## config.mk

```make
export PLATFORM = asap7
export DESIGN_NAME = debug_dump_tx
export DESIGN_NICKNAME = d
export VERILOG_FILES = /design/src/rtl/debug_pkg.sv /design/src/rtl/word_serializer.sv /design/src/rtl/debug_dump_tx.sv
export SDC_FILE = /design/constraint.sdc
export NUM_CORES = 1
export LEC_CHECK = 0
export BUFFER_PORTS_ARGS = -buffer_cell BUFx2_ASAP7_75t_R
export CAP_MARGIN = 0
export CORE_ASPECT_RATIO = 1.1
export CORE_UTILIZATION = 49
export CORNER = BC
export CTS_BUF_LIST = BUFx16f_ASAP7_75t_R
export DETAILED_ROUTE_END_ITERATION = 16
export HOLD_SLACK_MARGIN = 12.0
export PLACE_DENSITY = 0.88
export SETUP_SLACK_MARGIN = 10.0
export SYNTH_ARGS = -nofsm -noshare
export SYNTH_HDL_FRONTEND = slang
export SYNTH_SLANG_ARGS = --single-unit
```

## constraint.sdc

```tcl
# times in ps, capacitances in fF
create_clock -name i_clock -period 171 [get_ports i_clock]
set_input_delay 17.1 -clock i_clock [delete_from_list [all_inputs] [get_ports i_clock]]
set_output_delay 17.1 -clock i_clock [all_outputs]
set_load 10 [all_outputs]
```

## src/rtl/debug_pkg.sv

```systemverilog
// Shared types and sizing for the debug-link dump transmitter.
// DEBUG_DUMP_CHECKSUM_EN appends one XOR checksum byte to each dump.
package debug_pkg;

   localparam int DATA_WIDTH      = 32;
   localparam int DATA_WIDTH_UART = 8;
   localparam int N_REGS          = 32;
   localparam int N_MEM           = 32;
   localparam int REG_AW          = $clog2(N_REGS);
   localparam int MEM_AW          = $clog2(N_MEM);
   localparam int WORD_AW         = (REG_AW > MEM_AW) ? REG_AW : MEM_AW;
   localparam int BYTES_PER_WORD  = DATA_WIDTH / DATA_WIDTH_UART;
   localparam int BYTE_CW         = $clog2(BYTES_PER_WORD);

`ifdef DEBUG_DUMP_CHECKSUM_EN
   localparam int DUMP_BYTES = (1 + N_REGS + N_MEM) * BYTES_PER_WORD + 1;
`else
   localparam int DUMP_BYTES = (1 + N_REGS + N_MEM) * BYTES_PER_WORD;
`endif

   typedef enum logic [2:0] {
      ST_IDLE,
      ST_ADDR,
      ST_LOAD,
      ST_SEND,
      ST_WAIT,
      ST_CSUM,
      ST_DONE
   } state_t;

   typedef enum logic [1:0] {
      SEC_PC,
      SEC_REG,
      SEC_MEM
   } section_t;

endpackage

```

## src/rtl/word_serializer.sv

```systemverilog
// Word load/shift register with byte counter; presents the current
// byte LSB first and flags the last byte of the word.
module word_serializer
   import debug_pkg::*;
(
   input  logic                       i_clock,
   input  logic                       i_reset,
   input  logic                       i_load,
   input  logic [DATA_WIDTH-1:0]      i_word,
   input  logic                       i_shift,
   input  logic                       i_clear,
   output logic [DATA_WIDTH_UART-1:0] o_byte,
   output logic                       o_last_byte
);

   logic [DATA_WIDTH-1:0] word_q;
   logic [BYTE_CW-1:0]    cnt_q;

   always_ff @(posedge i_clock) begin
      if (i_reset || i_clear) begin
         word_q <= '0;
         cnt_q  <= '0;
      end else if (i_load) begin
         word_q <= i_word;
         cnt_q  <= '0;
      end else if (i_shift) begin
         word_q <= word_q >> DATA_WIDTH_UART;
         cnt_q  <= o_last_byte ? '0 : cnt_q + 1'b1;
      end
   end

   assign o_byte      = word_q[DATA_WIDTH_UART-1:0];
   assign o_last_byte = (cnt_q == BYTE_CW'(BYTES_PER_WORD - 1));

endmodule

```

## src/rtl/debug_dump_tx.sv

```systemverilog
// Debug-link dump: PC, R0..R31, MEM[0..31] as LSB-first bytes to the UART.
// DEBUG_DUMP_CHECKSUM_EN adds a trailing XOR byte (261 bytes per dump).
module debug_dump_tx
   import debug_pkg::*;
(
   input  logic                       i_clock,
   input  logic                       i_reset,
   input  logic                       i_start,
   input  logic [DATA_WIDTH-1:0]      i_pc,
   output logic [REG_AW-1:0]          o_reg_addr,
   input  logic [DATA_WIDTH-1:0]      i_reg_data,
   output logic [MEM_AW-1:0]          o_mem_addr,
   input  logic [DATA_WIDTH-1:0]      i_mem_data,
   input  logic                       i_tx_available,
   input  logic                       i_tx_done,
   output logic                       o_tx_start,
   output logic [DATA_WIDTH_UART-1:0] o_tx_byte,
   output logic                       o_busy,
   output logic                       o_done
);

   state_t                     state_q, state_d;
   section_t                   sec_q, sec_d;
   logic [WORD_AW-1:0]         word_q, word_d;
   logic                       tx_start_q;
   logic [DATA_WIDTH_UART-1:0] tx_byte_q;
   logic                       tx_fire;
   logic [DATA_WIDTH_UART-1:0] fire_byte;
   logic                       ser_load, ser_shift, ser_clear;
   logic                       ser_last;
   logic [DATA_WIDTH_UART-1:0] ser_byte;
   logic [DATA_WIDTH-1:0]      load_word;
   logic                       csum_done;

`ifdef DEBUG_DUMP_CHECKSUM_EN
   localparam state_t AFTER_MEM = ST_CSUM;
   logic [DATA_WIDTH_UART-1:0] csum_q;
   logic                       csum_phase_q;
   assign csum_done = csum_phase_q;
`else
   localparam state_t AFTER_MEM = ST_DONE;
   assign csum_done = 1'b0;
`endif

   word_serializer u_ser (
      .i_clock     (i_clock),
      .i_reset     (i_reset),
      .i_load      (ser_load),
      .i_word      (load_word),
      .i_shift     (ser_shift),
      .i_clear     (ser_clear),
      .o_byte      (ser_byte),
      .o_last_byte (ser_last)
   );

   always_comb begin
      load_word = i_pc;
      unique case (sec_q)
         SEC_REG: load_word = i_reg_data;
         SEC_MEM: load_word = i_mem_data;
         default: load_word = i_pc;
      endcase
   end

   always_comb begin
      state_d   = state_q;
      sec_d     = sec_q;
      word_d    = word_q;
      ser_load  = 1'b0;
      ser_shift = 1'b0;
      ser_clear = 1'b0;
      tx_fire   = 1'b0;
      fire_byte = ser_byte;
      unique case (state_q)
         ST_IDLE: if (i_start) begin
            state_d = ST_ADDR;
            sec_d   = SEC_PC;
            word_d  = '0;
         end
         ST_ADDR: state_d = ST_LOAD;
         ST_LOAD: begin
            ser_load = 1'b1;
            state_d  = ST_SEND;
         end
         ST_SEND: if (i_tx_available) begin
            tx_fire = 1'b1;
            state_d = ST_WAIT;
         end
         ST_WAIT: if (i_tx_done) begin
            if (csum_done) begin
               state_d = ST_DONE;
            end else begin
               ser_shift = 1'b1;
               if (!ser_last) begin
                  state_d = ST_SEND;
               end else begin
                  state_d = ST_ADDR;
                  unique case (sec_q)
                     SEC_PC: begin
                        sec_d  = SEC_REG;
                        word_d = '0;
                     end
                     SEC_REG: begin
                        if (word_q == WORD_AW'(N_REGS - 1)) begin
                           sec_d  = SEC_MEM;
                           word_d = '0;
                        end else begin
                           word_d = word_q + 1'b1;
                        end
                     end
                     SEC_MEM: begin
                        if (word_q == WORD_AW'(N_MEM - 1))
                           state_d = AFTER_MEM;
                        else
                           word_d = word_q + 1'b1;
                     end
                     default: state_d = ST_IDLE;
                  endcase
               end
            end
         end
`ifdef DEBUG_DUMP_CHECKSUM_EN
         ST_CSUM: if (i_tx_available) begin
            tx_fire   = 1'b1;
            fire_byte = csum_q;
            state_d   = ST_WAIT;
         end
`endif
         ST_DONE: begin
            state_d   = ST_IDLE;
            ser_clear = 1'b1;
            sec_d     = SEC_PC;
            word_d    = '0;
         end
         default: state_d = ST_IDLE;
      endcase
   end

   always_ff @(posedge i_clock) begin
      if (i_reset) begin
         state_q    <= ST_IDLE;
         sec_q      <= SEC_PC;
         word_q     <= '0;
         tx_start_q <= 1'b0;
         tx_byte_q  <= '0;
      end else begin
         state_q    <= state_d;
         sec_q      <= sec_d;
         word_q     <= word_d;
         tx_start_q <= tx_fire;
         if (tx_fire)
            tx_byte_q <= fire_byte;
      end
   end

`ifdef DEBUG_DUMP_CHECKSUM_EN
   // Checksum byte itself is excluded from the running XOR.
   always_ff @(posedge i_clock) begin
      if (i_reset) begin
         csum_q       <= '0;
         csum_phase_q <= 1'b0;
      end else if (state_q == ST_IDLE && i_start) begin
         csum_q       <= '0;
         csum_phase_q <= 1'b0;
      end else if (tx_fire) begin
         if (state_q == ST_CSUM)
            csum_phase_q <= 1'b1;
         else
            csum_q <= csum_q ^ fire_byte;
      end else if (state_q == ST_DONE) begin
         csum_phase_q <= 1'b0;
      end
   end
`endif

   assign o_reg_addr = (sec_q == SEC_REG) ? word_q[REG_AW-1:0] : '0;
   assign o_mem_addr = (sec_q == SEC_MEM) ? word_q[MEM_AW-1:0] : '0;
   assign o_tx_start = tx_start_q;
   assign o_tx_byte  = tx_byte_q;
   assign o_busy     = (state_q != ST_IDLE) && (state_q != ST_DONE);
   assign o_done     = (state_q == ST_DONE);

endmodule

```

## asap7_excerpts/config.mk

```make
# Some lines of asap7/config.mk
# A value set with ?= is a default, which the design's own settings replace.
export DONT_USE_CELLS          = *x1p*_ASAP7* *xp*_ASAP7*
export DONT_USE_CELLS          += SDF* ICG*
export IO_PLACER_H             ?= M4
export IO_PLACER_V             ?= M5
export MIN_ROUTING_LAYER       ?= M2
export MIN_CLK_ROUTING_LAYER   ?= M4
export MAX_ROUTING_LAYER       ?= M7
```

## asap7_excerpts/tech.lef

```lef
# Some lines of asap7/lef/asap7_tech_1x_201209.lef
LAYER M2
  TYPE ROUTING ;
  DIRECTION HORIZONTAL ;
  WIDTH 0.018 ;
  PITCH 0.045 0.036 ;
END M2
LAYER M3
  TYPE ROUTING ;
  DIRECTION VERTICAL ;
  PITCH 0.036 ;
  WIDTH 0.018 ;
END M3
LAYER M4
  TYPE ROUTING ;
  DIRECTION HORIZONTAL ;
  PITCH 0.048 ;
  WIDTH 0.024 ;
END M4
LAYER M5
  TYPE ROUTING ;
  DIRECTION VERTICAL ;
  PITCH 0.048 ;
  WIDTH 0.024 ;
END M5
LAYER M6
  TYPE ROUTING ;
  DIRECTION HORIZONTAL ;
  PITCH 0.064 ;
  WIDTH 0.032 ;
END M6
LAYER M7
  TYPE ROUTING ;
  DIRECTION VERTICAL ;
  PITCH 0.064 ;
  WIDTH 0.032 ;
  TYPE ROUTING ;
  DIRECTION VERTICAL ;
END M7
# Some lines of asap7/lef/asap7sc7p5t_28_R_1x_220121a.lef
SITE asap7sc7p5t
  CLASS CORE ;
  SIZE 0.054 BY 0.270 ;
END asap7sc7p5t
```

## asap7_excerpts/setRC.tcl

```tcl
# Some lines of asap7/setRC.tcl
# kohm/um and fF/um, for estimates until the routed wires are extracted.
set_layer_rc -layer M2 -resistance 4.62311E-02 -capacitance 1.84542E-01
set_layer_rc -layer M3 -resistance 3.63251E-02 -capacitance 1.53955E-01
set_layer_rc -layer M4 -resistance 2.03083E-02 -capacitance 1.89434E-01
set_layer_rc -layer M5 -resistance 1.93005E-02 -capacitance 1.71593E-01
set_layer_rc -layer M6 -resistance 1.18619E-02 -capacitance 1.76146E-01
set_layer_rc -layer M7 -resistance 1.25311E-02 -capacitance 1.47030E-01
set_wire_rc -signal -resistance 3.23151E-02 -capacitance 1.73323E-01
set_wire_rc -clock -resistance 5.13971E-02 -capacitance 1.44549E-01
```

## asap7_excerpts/cells.lib

```liberty
/* Excerpt of the cell library that the flow read, with its values unchanged. It holds, for a
   selection of cell families, the type with the most total area after synthesis (run 1). It also
   covers part of the worst setup path after layout (run 1). Delay tables are given for some arcs of
   that path, cut to the rows and columns near its slews and loads. Units and nominal conditions,
   the same in each file, are given once. Other cells, attributes and tables are omitted. */
/* asap7/lib/NLDM/asap7sc7p5t_INVBUF_RVT_FF_nldm_220122.lib.gz */
library (asap7sc7p5t_INVBUF_RVT_FF_nldm_211120) {
  delay_model : table_lookup;
  capacitive_load_unit (1,ff);
  leakage_power_unit : "1pW";
  time_unit : "1ps";
  voltage_unit : "1V";
  nom_temperature : 0;
  nom_voltage : 0.77;
  operating_conditions (PVT_0P77V_0C) {
    process : 1;
    temperature : 0;
    voltage : 0.77;
  }
  lu_table_template (delay_template_7x7_x1) {
    variable_1 : input_net_transition;
    variable_2 : total_output_net_capacitance;
  }
  cell (BUFx3_ASAP7_75t_R) {
    area : 0.08748;
    pin (Y) {
      direction : output;
      function : "A";
      timing () {
        related_pin : "A";
        timing_sense : positive_unate;
        timing_type : combinational;
        cell_rise (delay_template_7x7_x1) {
          index_1 ("10, 20, 40, 80");
          index_2 ("1.44, 2.88");
          values ( \
            "13.1278, 14.7776", \
            "15.8255, 17.495", \
            "19.397, 21.1285", \
            "24.01, 25.8579" \
          );
        }
        cell_fall (delay_template_7x7_x1) {
          index_1 ("20, 40");
          index_2 ("2.88, 5.76");
          values ( \
            "18.4813, 21.196", \
            "23.1935, 26.0286" \
          );
        }
      }
    }
    pin (A) {
      direction : input;
      capacitance : 0.693513;
      rise_capacitance : 0.693366;
      fall_capacitance : 0.693513;
    }
  }
}
/* asap7/lib/NLDM/asap7sc7p5t_OA_RVT_FF_nldm_211120.lib.gz */
library (asap7sc7p5t_OA_RVT_FF_nldm_211120) {
  lu_table_template (delay_template_7x7_x1) {
    variable_1 : input_net_transition;
    variable_2 : total_output_net_capacitance;
  }
  cell (OA211x2_ASAP7_75t_R) {
    area : 0.11664;
    leakage_power () {
      value : 109.87;
    }
    pin (Y) {
      direction : output;
      function : "(A1 * B * C) + (A2 * B * C)";
      timing () {
        related_pin : "A2";
        timing_sense : positive_unate;
        timing_type : combinational;
        cell_rise (delay_template_7x7_x1) {
          index_1 ("10, 20");
          index_2 ("1.44, 2.88");
          values ( \
            "20.1129, 22.9737", \
            "22.9453, 25.7867" \
          );
        }
      }
    }
    pin (A1) {
      direction : input;
      capacitance : 0.541166;
      rise_capacitance : 0.536639;
      fall_capacitance : 0.541166;
    }
    pin (A2) {
      direction : input;
      capacitance : 0.570419;
      rise_capacitance : 0.570067;
      fall_capacitance : 0.570419;
    }
    pin (B) {
      direction : input;
      capacitance : 0.437017;
      rise_capacitance : 0.437017;
      fall_capacitance : 0.430291;
    }
    pin (C) {
      direction : input;
      capacitance : 0.447261;
      rise_capacitance : 0.447261;
      fall_capacitance : 0.439142;
    }
  }
}
/* asap7/lib/NLDM/asap7sc7p5t_SIMPLE_RVT_FF_nldm_211120.lib.gz */
library (asap7sc7p5t_SIMPLE_RVT_FF_nldm_250407) {
  lu_table_template (delay_template_7x7) {
    variable_1 : input_net_transition;
    variable_2 : total_output_net_capacitance;
  }
  cell (NAND2x1_ASAP7_75t_R) {
    area : 0.08748;
    cell_leakage_power : 73.0228;
    leakage_power () {
      value : 73.0228;
    }
    pin (Y) {
      direction : output;
      function : "(!A) + (!B)";
    }
    pin (A) {
      direction : input;
      capacitance : 1.07898;
      rise_capacitance : 1.07898;
      fall_capacitance : 1.04531;
    }
    pin (B) {
      direction : input;
      capacitance : 1.08055;
      rise_capacitance : 1.07894;
      fall_capacitance : 1.08055;
    }
  }
  cell (NAND2x2_ASAP7_75t_R) {
    area : 0.1458;
    pin (Y) {
      direction : output;
      function : "(!A) + (!B)";
      timing () {
        related_pin : "A";
        timing_sense : negative_unate;
        timing_type : combinational;
        cell_fall (delay_template_7x7) {
          index_1 ("5, 10, 20");
          index_2 ("2.88, 5.76, 11.52");
          values ( \
            "7.15703, 10.1113, 15.9659", \
            "8.15721, 11.1602, 17.0432", \
            "9.50071, 12.9205, 19.0294" \
          );
        }
      }
    }
    pin (A) {
      direction : input;
      capacitance : 2.09909;
      rise_capacitance : 2.09909;
      fall_capacitance : 2.03619;
    }
    pin (B) {
      direction : input;
      capacitance : 2.22176;
      rise_capacitance : 2.21795;
      fall_capacitance : 2.22176;
    }
  }
  cell (OR2x2_ASAP7_75t_R) {
    area : 0.08748;
    pin (Y) {
      direction : output;
      function : "(A) + (B)";
      timing () {
        related_pin : "B";
        timing_sense : positive_unate;
        timing_type : combinational;
        cell_fall (delay_template_7x7) {
          index_1 ("10, 20, 40");
          index_2 ("1.44, 2.88");
          values ( \
            "17.7157, 20.1673", \
            "20.7449, 23.1828", \
            "25.3558, 27.8826" \
          );
        }
      }
    }
    pin (A) {
      direction : input;
      capacitance : 0.574119;
      rise_capacitance : 0.561511;
      fall_capacitance : 0.574119;
    }
    pin (B) {
      direction : input;
      capacitance : 0.572042;
      rise_capacitance : 0.572042;
      fall_capacitance : 0.571471;
    }
  }
  cell (OR3x2_ASAP7_75t_R) {
    area : 0.10206;
    pin (Y) {
      direction : output;
      function : "(A) + (B) + (C)";
      timing () {
        related_pin : "A";
        timing_sense : positive_unate;
        timing_type : combinational;
        cell_fall (delay_template_7x7) {
          index_1 ("10, 20");
          index_2 ("5.76, 11.52");
          values ( \
            "31.597, 39.5291", \
            "34.4338, 42.3575" \
          );
        }
      }
    }
    pin (A) {
      direction : input;
      capacitance : 0.654571;
      rise_capacitance : 0.654571;
      fall_capacitance : 0.653536;
    }
    pin (B) {
      direction : input;
      capacitance : 0.613134;
      rise_capacitance : 0.601292;
      fall_capacitance : 0.613134;
    }
    pin (C) {
      direction : input;
      capacitance : 0.643408;
      rise_capacitance : 0.630368;
      fall_capacitance : 0.643408;
    }
  }
}
/* asap7/lib/NLDM/asap7sc7p5t_SEQ_RVT_FF_nldm_220123.lib */
library (asap7sc7p5t_SEQ_RVT_FF_nldm_220123) {
  lu_table_template (delay_template_7x7) {
    variable_1 : input_net_transition;
    variable_2 : total_output_net_capacitance;
  }
  cell (DFFHQNx1_ASAP7_75t_R) {
    area : 0.2916;
    leakage_power () {
      value : 150.698;
    }
    pin (QN) {
      direction : output;
      function : "IQN";
      timing () {
        related_pin : "CLK";
        timing_sense : non_unate;
        timing_type : rising_edge;
        cell_rise (delay_template_7x7) {
          index_1 ("10, 20");
          index_2 ("0.72, 1.44, 2.88, 5.76");
          values ( \
            "35.3278, 38.6193, 44.0722, 53.2093", \
            "37.8917, 41.225, 46.6707, 55.7888" \
          );
        }
      }
    }
    pin (CLK) {
      direction : input;
      capacitance : 0.52201;
      rise_capacitance : 0.517449;
      fall_capacitance : 0.52201;
    }
    pin (D) {
      direction : input;
      capacitance : 0.62135;
      rise_capacitance : 0.62135;
      fall_capacitance : 0.619256;
    }
    ff (IQN,IQNN) {
      clocked_on : "CLK";
      next_state : "!D";
    }
  }
}
```

# Word-level counts from Yosys, hierarchy flattened

Cells that the tools add are included.

Bits in registers: 53
Logic and storage cells: 71
Latch bits: 0
Input bits: 101
Memories: 0
Bits in read-only memories: 0
Bits in writable memories: 0
Output and inout bits: 21

Reductions and logical operators: 12
Bitwise gates (word level): 0
Order comparisons: 0
Eq/ne operators: 18
Shift operators: 0
Muxes and demuxes: 32
Add/subtract/negate cells: 2
Divide/modulo/power cells: 0
Multipliers: 0

Operator list:

| cell                | count |
|---|---|
| $mux 32             | 2 |
| $pmux 32 s2         | 1 |
| $mux 5              | 7 |
| $pmux 5 s3          | 2 |
| $mux 3              | 5 |
| $pmux 3 s5          | 1 |
| $reduce_and 6->1    | 2 |
| $mux 2              | 5 |
| $ne 3x3->1 const B  | 3 |
| $ne 2x2->1 const B  | 4 |
| $eq 3x2->1 const B  | 2 |
| $eq 3x3->1 const B  | 2 |
| $mux 1              | 6 |
| $pmux 2 s3          | 1 |
| $pmux 3 s2          | 1 |
| $reduce_bool 3->1   | 2 |
| $add 5x1->5 const B | 1 |
| $eq 5x5->1 const B  | 1 |
| $eq 2x2->1 const B  | 2 |
| $ne 4x3->1 const B  | 1 |
| $pmux 2 s2          | 1 |
| $reduce_or 2->1     | 2 |
| $eq 3x1->1 const B  | 1 |
| $logic_not 3->1     | 1 |
| other kinds (8)     | 8 |

# Depth between registers and ports, before layout

Gate-level depths: netlist (run 1).

Depth in word-level cells: 6
Mapped depth: 8
Depth with buffers taken out: 5

# Cells and area by module

From an unflattened synthesis (run 1), not the netlist that was laid out.

Cells, all modules: 523
Area total of the unflattened synthesis: 58.422 um2

Modules (own cells, without submodules):

| module          | cells an instance | instances | sequential area each (um2) | area an instance (um2) |
|---|---|---|---|---|
| debug_dump_tx   | 353               | 1         | 5.540                      | 35.152 |
| word_serializer | 170               | 1         | 9.914                      | 23.270 |

# Worst setup path before layout (run 1)

No wires, ideal clock.

Path type: register to register
From: reg state_q[1]
To: reg u_ser.word_q[10]
Buffers on the path: 2
Arrival: 186.1 ps
Setup slack: -25.2 ps
Clock period less this slack: 196.2 ps
Cell stages (with the launch flop): 7
Setup time: 10.1 ps
Data required time: 160.9 ps
Cell sequence: DFFHQNx1 -> BUFx4f -> INVx2 -> AND3x1 -> NOR2x1 -> BUFx2 -> OA211x2

Longest elaborated chain between the ends: 3
Elaborated cells between the ends (all ways): 9
Classes of those cells: 3 x eq/ne; 4 x mux; 2 x reduce/logical

Ends and longest elaborated chain:

| item                     | line                  | RTL |
|---|---|---|
| start: declaration       | debug_dump_tx.sv:22   | `state_t state_q, state_d;` |
| start signal: assignment | debug_dump_tx.sv:147  | `state_q <= state_d;` |
| $eq 3x3->1               | --                    |  |
| via o_done               | debug_dump_tx.sv:19   | `output logic o_done` |
| $mux 1                   | debug_dump_tx.sv:74   | `unique case (state_q)` |
| $logic_or 1x1->1         | word_serializer.sv:20 | `if (i_reset \|\| i_clear) begin` |
| end signal: assignment   | word_serializer.sv:24 | `word_q <= i_word;` |
| end signal: assignment   | word_serializer.sv:27 | `word_q <= word_q >> DATA_WIDTH_UART;` |
| end: declaration         | word_serializer.sv:16 | `logic [DATA_WIDTH-1:0] word_q;` |

The timed path passes the listed nets, and every way through them passes these cells.
A chain may end at the register's enable or synchronous reset.

# Worst setup path after layout (run 1)

From: reg state_q[0]
To: reg u_ser.word_q[6]

Longest elaborated chain between the ends: 3
Elaborated cells between the ends (all ways): 9
Classes of those cells: 3 x eq/ne; 4 x mux; 2 x reduce/logical

Ends and longest elaborated chain:

| item                                     | line                  | RTL |
|---|---|---|
| $eq 3x2->1 or $eq 3x3->1 (tied branches) | debug_dump_tx.sv:74   |  |
| $mux 1                                   | debug_dump_tx.sv:74   |  |
| $mux 32, or another cell as far along    | word_serializer.sv:23 | `end else if (i_load) begin` |

Parallel ways exist; a longest one is shown, timed or not.

# Cells and area after synthesis (run 1), for the excerpt's cell types

Instances and area:

| cell type        | count | total area (um2) |
|---|---|---|
| DFFHQNx1         | 53    | 15.455 |
| OA211x2          | 68    | 7.932 |
| NAND2x1          | 51    | 4.461 |
| OR2x2            | 26    | 2.274 |
| BUFx3            | 4     | 0.350 |
| NAND2x2          | 1     | 0.146 |
| other types (29) | 281   | 25.398 |
| total            | 484   | 56.016 |

# Worst setup path after layout (run 1), arc by arc

Loads are pin plus wire capacitance. Wire resistance can move a delay away from a plain table lookup.

Path type: register to register
Clock arrival at the launching flip-flop: 32.0 ps

Arcs:

| cell type | arc       | transitions  | input wire delay (ps) | slew at the input (ps) | load (fF) | arc delay (ps) | output arrival (ps) |
|---|---|---|---|---|---|---|---|
| DFFHQNx1  | CLK to QN | rise to rise | 0.0                   | 10.1                   | 2.24      | 41.6           | 73.5 |
| BUFx3     | A to Y    | rise to rise | 0.3                   | 22.5                   | 2.69      | 17.5           | 91.3 |
| NAND2x2   | A to Y    | rise to fall | 0.5                   | 9.4                    | 3.59      | 8.6            | 100.4 |
| OR3x2     | A to Y    | fall to fall | 0.3                   | 16.6                   | 9.47      | 37.9           | 138.6 |
| BUFx3     | A to Y    | fall to fall | 1.3                   | 32.6                   | 5.23      | 23.1           | 163.0 |
| OR2x2     | B to Y    | fall to fall | 1.4                   | 14.4                   | 2.11      | 20.0           | 184.5 |
| OAI21x1   | B to Y    | fall to rise | 0.4                   | 10.2                   | 1.03      | 6.4            | 191.2 |
| OA211x2   | A2 to Y   | rise to rise | 0.1                   | 17.1                   | 0.92      | 21.1           | 212.4 |

Arrival: 212.5 ps
Data required time: 195.6 ps
Setup slack: -16.9 ps

==> results of run 1 <==
-- logic make-up after synthesis --
kind of cell / Yosys count
AOI/OAI and AO/OA: 176
and+or+nand+nor: 168
buffers and inverters: 84
DFF: 53
xor gates and xnor gates: 3
-- sequential cells by signal (all words and copies together) (netlist names) --
signal / cells
o_tx_byte: 8
u_ser.word_q: 32
word_q: 5
sec_q: 2
state_q: 3
o_tx_start: 1
u_ser.cnt_q: 2
-- power by group through the flow --
stage	Sequential (mW)	Clock (mW)	Combinational, mW
CTS	0.677	0.451	0.979
global placement	0.686	0	0.868
global route	0.683	0.466	1.06
floorplan	0.676	0	0.681
detailed placement	0.687	0	0.879
finish	0.680	0.456	1.04
-- layout make-up --
class,instances,share of cell area
Multi-Input combinational cell,350,0.4655
Timing Repair Buffer,218,0.2624
Sequential cell,53,0.1940
Tap cell,82,0.02991
Inverter,45,0.02589
Clock buffer,5,0.02006
Clock inverter,3,0.002188
-- metrics by stage --
| stage | cells | worst slack [ps] | utilization | setup TNS (ps) |
|---|---|---|---|---|
| 4_1_cts | 743 | -7.625 | 0.6884 | -212.1 |
| 2_1_floorplan | 484 | -8.734 | - | -176.4 |
| 6_report | 756 | -16.88 | 0.7115 | -498.1 |
| 3_5_place_dp | 705 | -15.82 | 0.6260 | -419.3 |
| 5_1_grt | 756 | -17.79 | 0.7115 | -625.3 |
| 3_3_place_gp | 705 | -13.74 | 0.6260 | -291.3 |
-- placed cells by master (no fill, tap or decap), types with 7 or more instances in the layout --
cell type  count
OAI21x1       27
INVx1         41
AO22x1         8
OA211x2       68
OR2x2         26
AND2x2        32
BUFx12f        7
BUFx6f        38
BUFx2        113
AO21x1        30
DFFHQNx1      49
AND3x1        15
NOR2x1         7
OA21x2        31
NAND2x1       48
BUFx3         55
-- worst max-delay path by stage --
stage,endpoint,slack (ps),cells past startpoint
after floorplan,u_ser.cnt_q[1],-9,7
after global placement,u_ser.word_q[14],-14,6
after detailed placement,u_ser.word_q[14],-16,6
after CTS,o_mem_addr[1],-8,6
after global routing,u_ser.word_q[6],-18,7
final,u_ser.word_q[6],-17,7
-- layer usage --
metal  vias to the layer above  wire length (µm)  GRT usage
M7                           -                 0          0
M2                        2895               532     0.2439
M3                         500               888     0.2606
M1                        2069                 -          -
M5                           0               104    0.04676
M6                           0                 0          0
M4                         115               209    0.03247
-- critical path, stage by stage (launching register included) --
cell and delay (ps):
DFFHQNx1 42, BUFx3 18, NAND2x2 9, OR3x2 38, BUFx3 23, OR2x2 20
OAI21x1 6, OA211x2 21
-- repair_timing --
item | in CTS | in global routing
hold buffers | 2 | 0
setup endpoints to repair | 64 | 64
endpoints found under the hold margin | 5 | 0
resized for setup | 79 | 26
pin swaps | 18 | 14
cloned | 6 | 4
setup buffers | 22 | 9
==> impl_metrics.json, run 1 <==
{
  "hold_viol_final": 0,
  "yosysMostFrequentCell": "OA211x2",
  "power_mw": 2.172,
  "io_pins": 122,
  "drive_above_1_share": 0.6306,
  "comb_power_share": 0.477,
  "grt_pass1_vias": 5294,
  "placed_area_um2": 70.35,
  "layout_min_cycle_time_ps": 187.9,
  "die_height_um": 13.21,
  "fin_ws_ps": -16.88,
  "worstPathArrival_ps": 213,
  "setup_viol": 55,
  "reg2reg_to": "u_ser.word_q[6]",
  "power_frac_clock": 0.210,
  "seq_area_um2": 15.51,
  "rrSetupSlack_ps": -17,
  "vias": 5579,
  "maxCapViolCount": 0,
  "start_util": 0.4984,
  "hold_depth": 3,
  "tightestPinTransition_ps": 65.51,
  "yosysTopAreaCell": "DFFHQNx1",
  "place_congestion": 0.6434,
  "drt-initial-drc-count": 159,
  "synth.distinct_cells": 35,
  "cp_data_required_time_ps": 196,
  "grt_max_degree": 19,
  "io_buffers": 121,
  "cts_max_level": 2,
  "wl_per_cell_um": 2.295,
  "core_area_um2": 112.4,
  "whs_ps": 14.56,
  "critPathKind": "reg -> reg",
  "relSlewSlack": 0.7953,
  "synth_common_cells": "OA211x2 (68), DFFHQNx1 (53), NAND2x1 (51)",
  "gr-usage-all-layers": 0.1204,
  "fmax_mhz": 5322,
  "yosys.area_share.xor_xnor": 0.008589,
  "antennaDiodeCount": 0,
  "status": "finished with violations",
  "path_max_fanout": 8,
  "area_growth_syn_to_layout_pct": 42.74,
  "synth_nets": 585,
  "synth_fa_ha_area_frac": 0,
  "yosys_most_used_dff": "DFFHQNx1",
  "seqPwrFrac": 0.313,
  "rr_startpoint": "state_q[0]",
  "die_width_um": 12.19,
  "yosys.area_share.simple": 0.2704,
  "fin_area_um2": 79.96,
  "clk_latency_ps": 33,
  "dp_hpwl_mm": 1.124,
  "leakage_nw": 66.16,
  "syn_inst": 484,
  "r2r_cells": 7,
  "powerDensity_mw_per_mm2": 27170,
  "multi_input_area_um2": 37.22,
  "synth_area_um2": 56.02,
  "die_area_um2": 161.1,
  "synth_compound_area_frac": 0.3529,
  "syn_area_per_cell_um2": 0.1157,
  "cts_made_buffers": 5,
  "p_sw_frac": 0.3354,
  "drc": 0,
  "finClkSkew_ps": 2.738,
  "cts_tree": "done",
  "min_path_type": "in -> reg",
  "min_from": "i_tx_available",
  "drtPass1Iterations": 4,
  "fin_nets": 774,
  "power.switching_mw": 0.7285,
  "ys_warn_count": 1,
  "async_flop_share": 0,
  "post-route-period-util": 1.099,
  "numClockSinks": 53,
  "routed_wl_mm": 1.735,
  "fill_cells": 442,
  "end_kind": "register",
  "rsz0062_at_grt": "true",
  "ant_nets": 0,
  "cts-root-buf": "BUFx16f",
  "grt_pass1_wl_mm": 2.533,
  "yosys.area.top_type_share": 0.2759,
  "drv_slew": 0,
  "ys_ff_latch": 53,
  "cts_buffer_depth": 2,
  "synth_comb_area_leader": "compound AO/OA/AOI/OAI gates",
  "min_to": "o_tx_start",
  "start_kind": "register",
  "intPower_mw": 1.444,
  "violations": "negative setup slack",
  "viasPerCell": 7.380,
  "clk_pin_slew_ps": 10,
  "rows": 41,
  "grt_overflow": 0,
  "ys_seq_area_frac": 0.2759,
  "ir_drop_v": 0.01601,
  "synthTopCellsByArea": "DFFHQNx1 (28%), OA211x2 (14%), NAND2x1 (8.0%)",
  "startpoint": "state_q[0]"
}
(Power assumes the default switching activity.)
==> run 2, diff against run 1 <==
Settings changed: GPL_TIMING_DRIVEN from default to 0.
==> run 2 against run 1 <==
Cell count decreased by 1.2%; clock skew increased by 0.66 ps; power increased by 0.96%; critical endpoint is now u_ser.word_q[15]; sequential share of layout area decreased by 0.15 points; the flow still finishes with violations (negative setup slack); register-to-register slack got worse by 2 ps; maximum frequency decreased by 1.1%; combinational power about the same.
==> impl_metrics.json, run 2 (synthesis gave the netlist of run 1 again) <==
{
  "status": "finished with violations",
  "violations": "negative setup slack",
  "hold_depth": 3,
  "multi_input_area_um2": 38.36,
  "drv_slew": 0,
  "ir_drop_v": 0.01963,
  "drive_above_1_share": 0.6376,
  "setup_viol": 54,
  "numClockSinks": 53,
  "crit_path_top_delay_cell": "DFFHQNx1",
  "ant_nets": 0,
  "place_congestion": 0.5923,
  "dp_slack_ps": -19.09,
  "drt-initial-drc-count": 126,
  "leakage_nw": 67.09,
  "die_area_um2": 161.1,
  "dp_hpwl_mm": 1.153,
  "tightestPinTransition_ps": 49.33,
  "largest_reg_flops": 32,
  "seqPwrFrac": 0.310,
  "cts-root-buf": "BUFx16f",
  "grt_pass1_vias": 5272,
  "placed_area_um2": 68.44,
  "grt_max_degree": 16,
  "min_to": "word_q[2]",
  "grt_use_m3": 0.2597,
  "fmax_mhz": 5265,
  "crit_chain": "BUFx6f > NAND2x2 > OR3x1 > BUFx6f > BUFx12f > NAND2x2 > OA211x2 > OA21x2",
  "final_cells": 747,
  "comb_power_share": 0.482,
  "post-route-period-util": 1.111,
  "start_util": 0.4984,
  "intPower_mw": 1.455,
  "cp_data_required_time_ps": 194,
  "gr-usage-all-layers": 0.1219,
  "relSlewSlack": 0.8458,
  "io_buffers": 121,
  "r2r_cells": 8,
  "finClkSkew_ps": 3.401,
  "power.switching_mw": 0.7380,
  "min_from": "i_reset",
  "regMostFlops": "u_ser.word_q",
  "setup-tns-final_ps": -627.7,
  "reg2reg_to": "u_ser.word_q[15]",
  "gr-usage-m4": 0.03742,
  "die_height_um": 13.21,
  "fin_area_um2": 80.60,
  "vias": 5589,
  "cts_made_buffers": 5,
  "cts_buffer_depth": 2,
  "rr_startpoint": "state_q[1]",
  "p_sw_frac": 0.3365,
  "post-route-util": 0.7172,
  "final_common_cell": "BUFx2",
  "clk_latency_ps": 34,
  "path_max_fanout": 5,
  "seq_area_um2": 15.51,
  "routed_wl_mm": 1.798,
  "critPathKind": "reg -> reg",
  "end_kind": "register",
  "cts_tree": "done",
  "maxCapViolCount": 0,
  "drc": 0,
  "powerDensity_mw_per_mm2": 27210,
  "drtPass1Iterations": 4,
  "start_kind": "register",
  "fill_cells": 465,
  "critPathMaxStageDelay_ps": 42,
  "rsz0062_at_grt": "true",
  "io_pins": 122,
  "layout_min_cycle_time_ps": 189.9,
  "rrSetupSlack_ps": -19,
  "hold_viol_final": 0,
  "grt_overflow": 0,
  "power_mw": 2.193,
  "fin_nets": 765,
  "fin_ws_ps": -18.95,
  "placed_cells": 687,
  "cts_max_level": 2,
  "rows": 41,
  "top_usage_layer": "M3",
  "area_growth_syn_to_layout_pct": 43.88,
  "antennaDiodeCount": 0,
  "final_cell_mix": "BUFx2 (118), OA211x2 (68), DFFHQNx1 (49), BUFx6f (44), INVx1 (42)",
  "worstPathArrival_ps": 213,
  "die_width_um": 12.19,
  "min_path_type": "in -> reg",
  "core_area_um2": 112.4,
  "grt_pass1_wl_mm": 2.550,
  "clk_pin_slew_ps": 11,
  "whs_ps": 20.47,
  "viasPerCell": 7.482,
  "power_frac_clock": 0.208,
  "wl_per_cell_um": 2.407,
  "grt_use_m2": 0.2489
}
==> run 2: worst max-delay path by stage <==
| stage | from | slack, ps | to |
|---|---|---|---|
| after floorplan | state_q[0] | -9 | u_ser.cnt_q[1] |
| after global placement | state_q[2] | -17 | u_ser.word_q[22] |
| after detailed placement | state_q[2] | -19 | u_ser.word_q[22] |
| after CTS | word_q[1] | -13 | word_q[2] |
| after global routing | state_q[1] | -22 | u_ser.word_q[16] |
| final | state_q[1] | -19 | u_ser.word_q[15] |
==> run 2: area by class of cell <==
class                      instances  area share
tap                               82     0.02967
timing repair buffer             173      0.1903
clock inverter                     3    0.001990
buffer                            39     0.06422
clock buffer                       5     0.01990
multi-input combinational        347      0.4759
inverter                          45     0.02551
sequential                        53      0.1925
==> run 2: power groups by stage <==
stage               registers (mW)  logic (mW)  clock network [mW]
finish                       0.680        1.06               0.455
global route                 0.683        1.08               0.465
CTS                          0.675       0.996               0.448
detailed placement           0.684       0.813                   0
global placement             0.682       0.804                   0
floorplan                    0.676       0.681                   0
==> run 2: critical path, delay by kind of cell, from the launching register on <==
kind / cells / cell delay [ps]
AO/OA/AOI/OAI: 2 / 34
flip-flops: 1 / 42
buffers and inverters: 3 / 53
AND/OR/NAND/NOR: 3 / 44
==> run 2: metal layers <==
metal	up-vias	wire length [µm]
M7	-	5
M6	4	3
M5	4	98
M4	112	221
M3	512	939
M2	2909	529
M1	2048	-
==> run 2: timing repair <==
| action | CTS | global route |
|---|---|---|
| pin swaps | 40 | 16 |
| hold buffers | 1 | 1 |
| gates resized for setup | 128 | 18 |
| gates cloned | 7 | 1 |
| setup endpoints to repair | 58 | 62 |
| hold endpoints to repair | 1 | 1 |
| setup buffers | 29 | 13 |
==> run 3, diff against run 2 <==
Settings changed: CELL_PAD_IN_SITES_DETAIL_PLACEMENT from default to 1, CELL_PAD_IN_SITES_GLOBAL_PLACEMENT from default to 1, CORE_UTILIZATION 49 to 37.
==> run 3 against run 2 <==
The flow still finishes with violations (negative setup slack); hold slack worse by 6.4 ps; flip-flop and latch count stayed put; sequential power decreased by 0.6%; clock power up 16%; via count decreased by 0.41%; worst setup slack gained 4.5 ps; cell area fell by 0.16%; first-iteration DRC count fell by 15%; cell count rose by 1.1%; combinational power is essentially flat; largest cell class unchanged; largest power group unchanged.
==> impl_metrics.json, run 3 (synthesis gave the netlist of run 1 again) <==
{
  "power_frac_clock": 0.237,
  "cts_buffer_depth": 2,
  "r2r_cells": 7,
  "crit_path_frequent_cell": "BUFx6f",
  "p_sw_frac": 0.3367,
  "regMostFlops": "u_ser.word_q",
  "start_kind": "register",
  "power_mw": 2.228,
  "drc": 0,
  "final_cells": 755,
  "crit_chain": "BUFx6f > NAND2x2 > OR3x1 > BUFx6f > OR2x2 > XOR2x2 > AND3x1",
  "finClkSkew_ps": 3.378,
  "drive_above_1_share": 0.6339,
  "gr-usage-all-layers": 0.1071,
  "largest_reg_flops": 32,
  "io_pins": 122,
  "maxCapViolCount": 0,
  "path_max_fanout": 8,
  "fin_ws_ps": -14.48,
  "area_growth_syn_to_layout_pct": 43.65,
  "worstPathArrival_ps": 211,
  "cts_made_buffers": 5,
  "routed_wl_mm": 1.995,
  "final_common_cell": "BUFx2",
  "rsz0062_at_grt": "true",
  "powerDensity_mw_per_mm2": 27690,
  "place_congestion": 0.5755,
  "fin_nets": 761,
  "ir_drop_v": 0.008563,
  "clk_pin_slew_ps": 12,
  "drv_slew": 0,
  "intPower_mw": 1.478,
  "rows": 47,
  "cts_tree": "done",
  "status": "finished with violations",
  "fmax_mhz": 5392,
  "placed_cells": 699,
  "die_area_um2": 204.6,
  "vias": 5566,
  "final_cell_mix": "BUFx2 (117), OA211x2 (68), DFFHQNx1 (50), INVx1 (41), NAND2x1 (40)",
  "tightestPinTransition_ps": 37.07,
  "cp_data_required_time_ps": 197,
  "numClockSinks": 53,
  "dp_hpwl_mm": 1.330,
  "core_area_um2": 148.0,
  "viasPerCell": 7.372,
  "grt_overflow": 0,
  "relSlewSlack": 0.8841,
  "leakage_nw": 66.27,
  "critPathKind": "reg -> reg",
  "min_path_type": "in -> reg",
  "critPathMaxStageDelay_ps": 39,
  "die_height_um": 14.90,
  "antennaDiodeCount": 0,
  "post-route-period-util": 1.085,
  "die_width_um": 13.73,
  "clk_latency_ps": 34,
  "start_util": 0.3784,
  "grt_pass1_vias": 5366,
  "drtPass1Iterations": 4,
  "hold_depth": 3,
  "comb_power_share": 0.460,
  "crit_path_top_delay_cell": "DFFHQNx1",
  "power.switching_mw": 0.7503,
  "fill_cells": 1039,
  "setup_viol": 60,
  "layout_min_cycle_time_ps": 185.5,
  "hold_viol_final": 0,
  "io_buffers": 121,
  "ant_nets": 0,
  "post-route-util": 0.5436,
  "end_kind": "register",
  "cts_max_level": 2,
  "grt_pass1_wl_mm": 2.797,
  "drt-initial-drc-count": 107,
  "violations": "negative setup slack",
  "seqPwrFrac": 0.303,
  "cts-root-buf": "BUFx16f",
  "grt_max_degree": 18,
  "wl_per_cell_um": 2.642
}
-- run 3: cell count changes in the layout (fill, tap and decap cells not counted), sizes merged --
cell,change
BUF,-3
INV,-1
-- run 3: stage by stage --
step	worst slack [ps]	setup TNS, ps	area [µm²]	hold slack, ps
final	-14.48	-444.6	80.47	14.04
after global routing	-15.92	-576.8	80.47	12.97
after global placement	-19.62	-575.6	68.79	36.81
after CTS	-8.781	-254.8	76.43	13.10
after floorplan	-8.734	-176.4	57.23	16.56
after detailed placement	-20.85	-619.5	68.79	36.91
-- run 3: critical path: cells and delay by family, from the launching register on --
family	cells	cell delay, ps
xor gates and xnor gates	1	24
buffers and inverters	2	35
and+or+nand+nor	4	74
DFF	1	39
-- run 3: area by class of cell --
| type | count | area (µm²) | area share |
|---|---|---|---|
| well taps | 94 | 2.741 | 0.03406 |
| flip-flops and latches | 53 | 15.50 | 0.1926 |
| repair buffers | 169 | 14.84 | 0.1845 |
| clock inverters | 2 | 0.1750 | 0.002174 |
| clock buffers | 6 | 1.925 | 0.02392 |
| multi-input cells | 347 | 37.95 | 0.4716 |
| plain buffers | 39 | 5.234 | 0.06505 |
| inverters | 45 | 2.100 | 0.02609 |
-- run 3: power by group through the flow --
stage / Clock (mW) / Combinational [mW] / Sequential (mW)
global placement: 0 / 0.810 / 0.684
global route: 0.540 / 1.05 / 0.679
CTS: 0.523 / 0.901 / 0.670
finish: 0.527 / 1.03 / 0.676
detailed placement: 0 / 0.820 / 0.685
floorplan: 0 / 0.681 / 0.676
-- run 3: timing repair --
item | in CTS | in global routing
setup buffers | 26 | 16
gates cloned | 2 | 3
hold buffers | 1 | 0
pin swaps | 12 | 28
resized for setup | 90 | 55
endpoints found under the setup margin | 61 | 63
hold endpoints to repair | 1 | 0
-- run 3: routing by layer --
layer / vias up / global-route usage / wire length [µm]
M1: 2041 / - / -
M2: 2995 / 0.2123 / 648
M3: 418 / 0.2384 / 1064
M4: 110 / 0.02541 / 180
M5: 2 / 0.04079 / 101
M6: 0 / 0 / 0
M7: - / 0 / 0
-- run 3: final timing paths --
kind,startpoint,end,slack (ps)
max,state_q[1],u_ser.cnt_q[1],-14
min reg2reg,word_q[4],word_q[4],45
min,i_tx_available,o_tx_start,14
max reg2reg,state_q[1],u_ser.cnt_q[1],-14
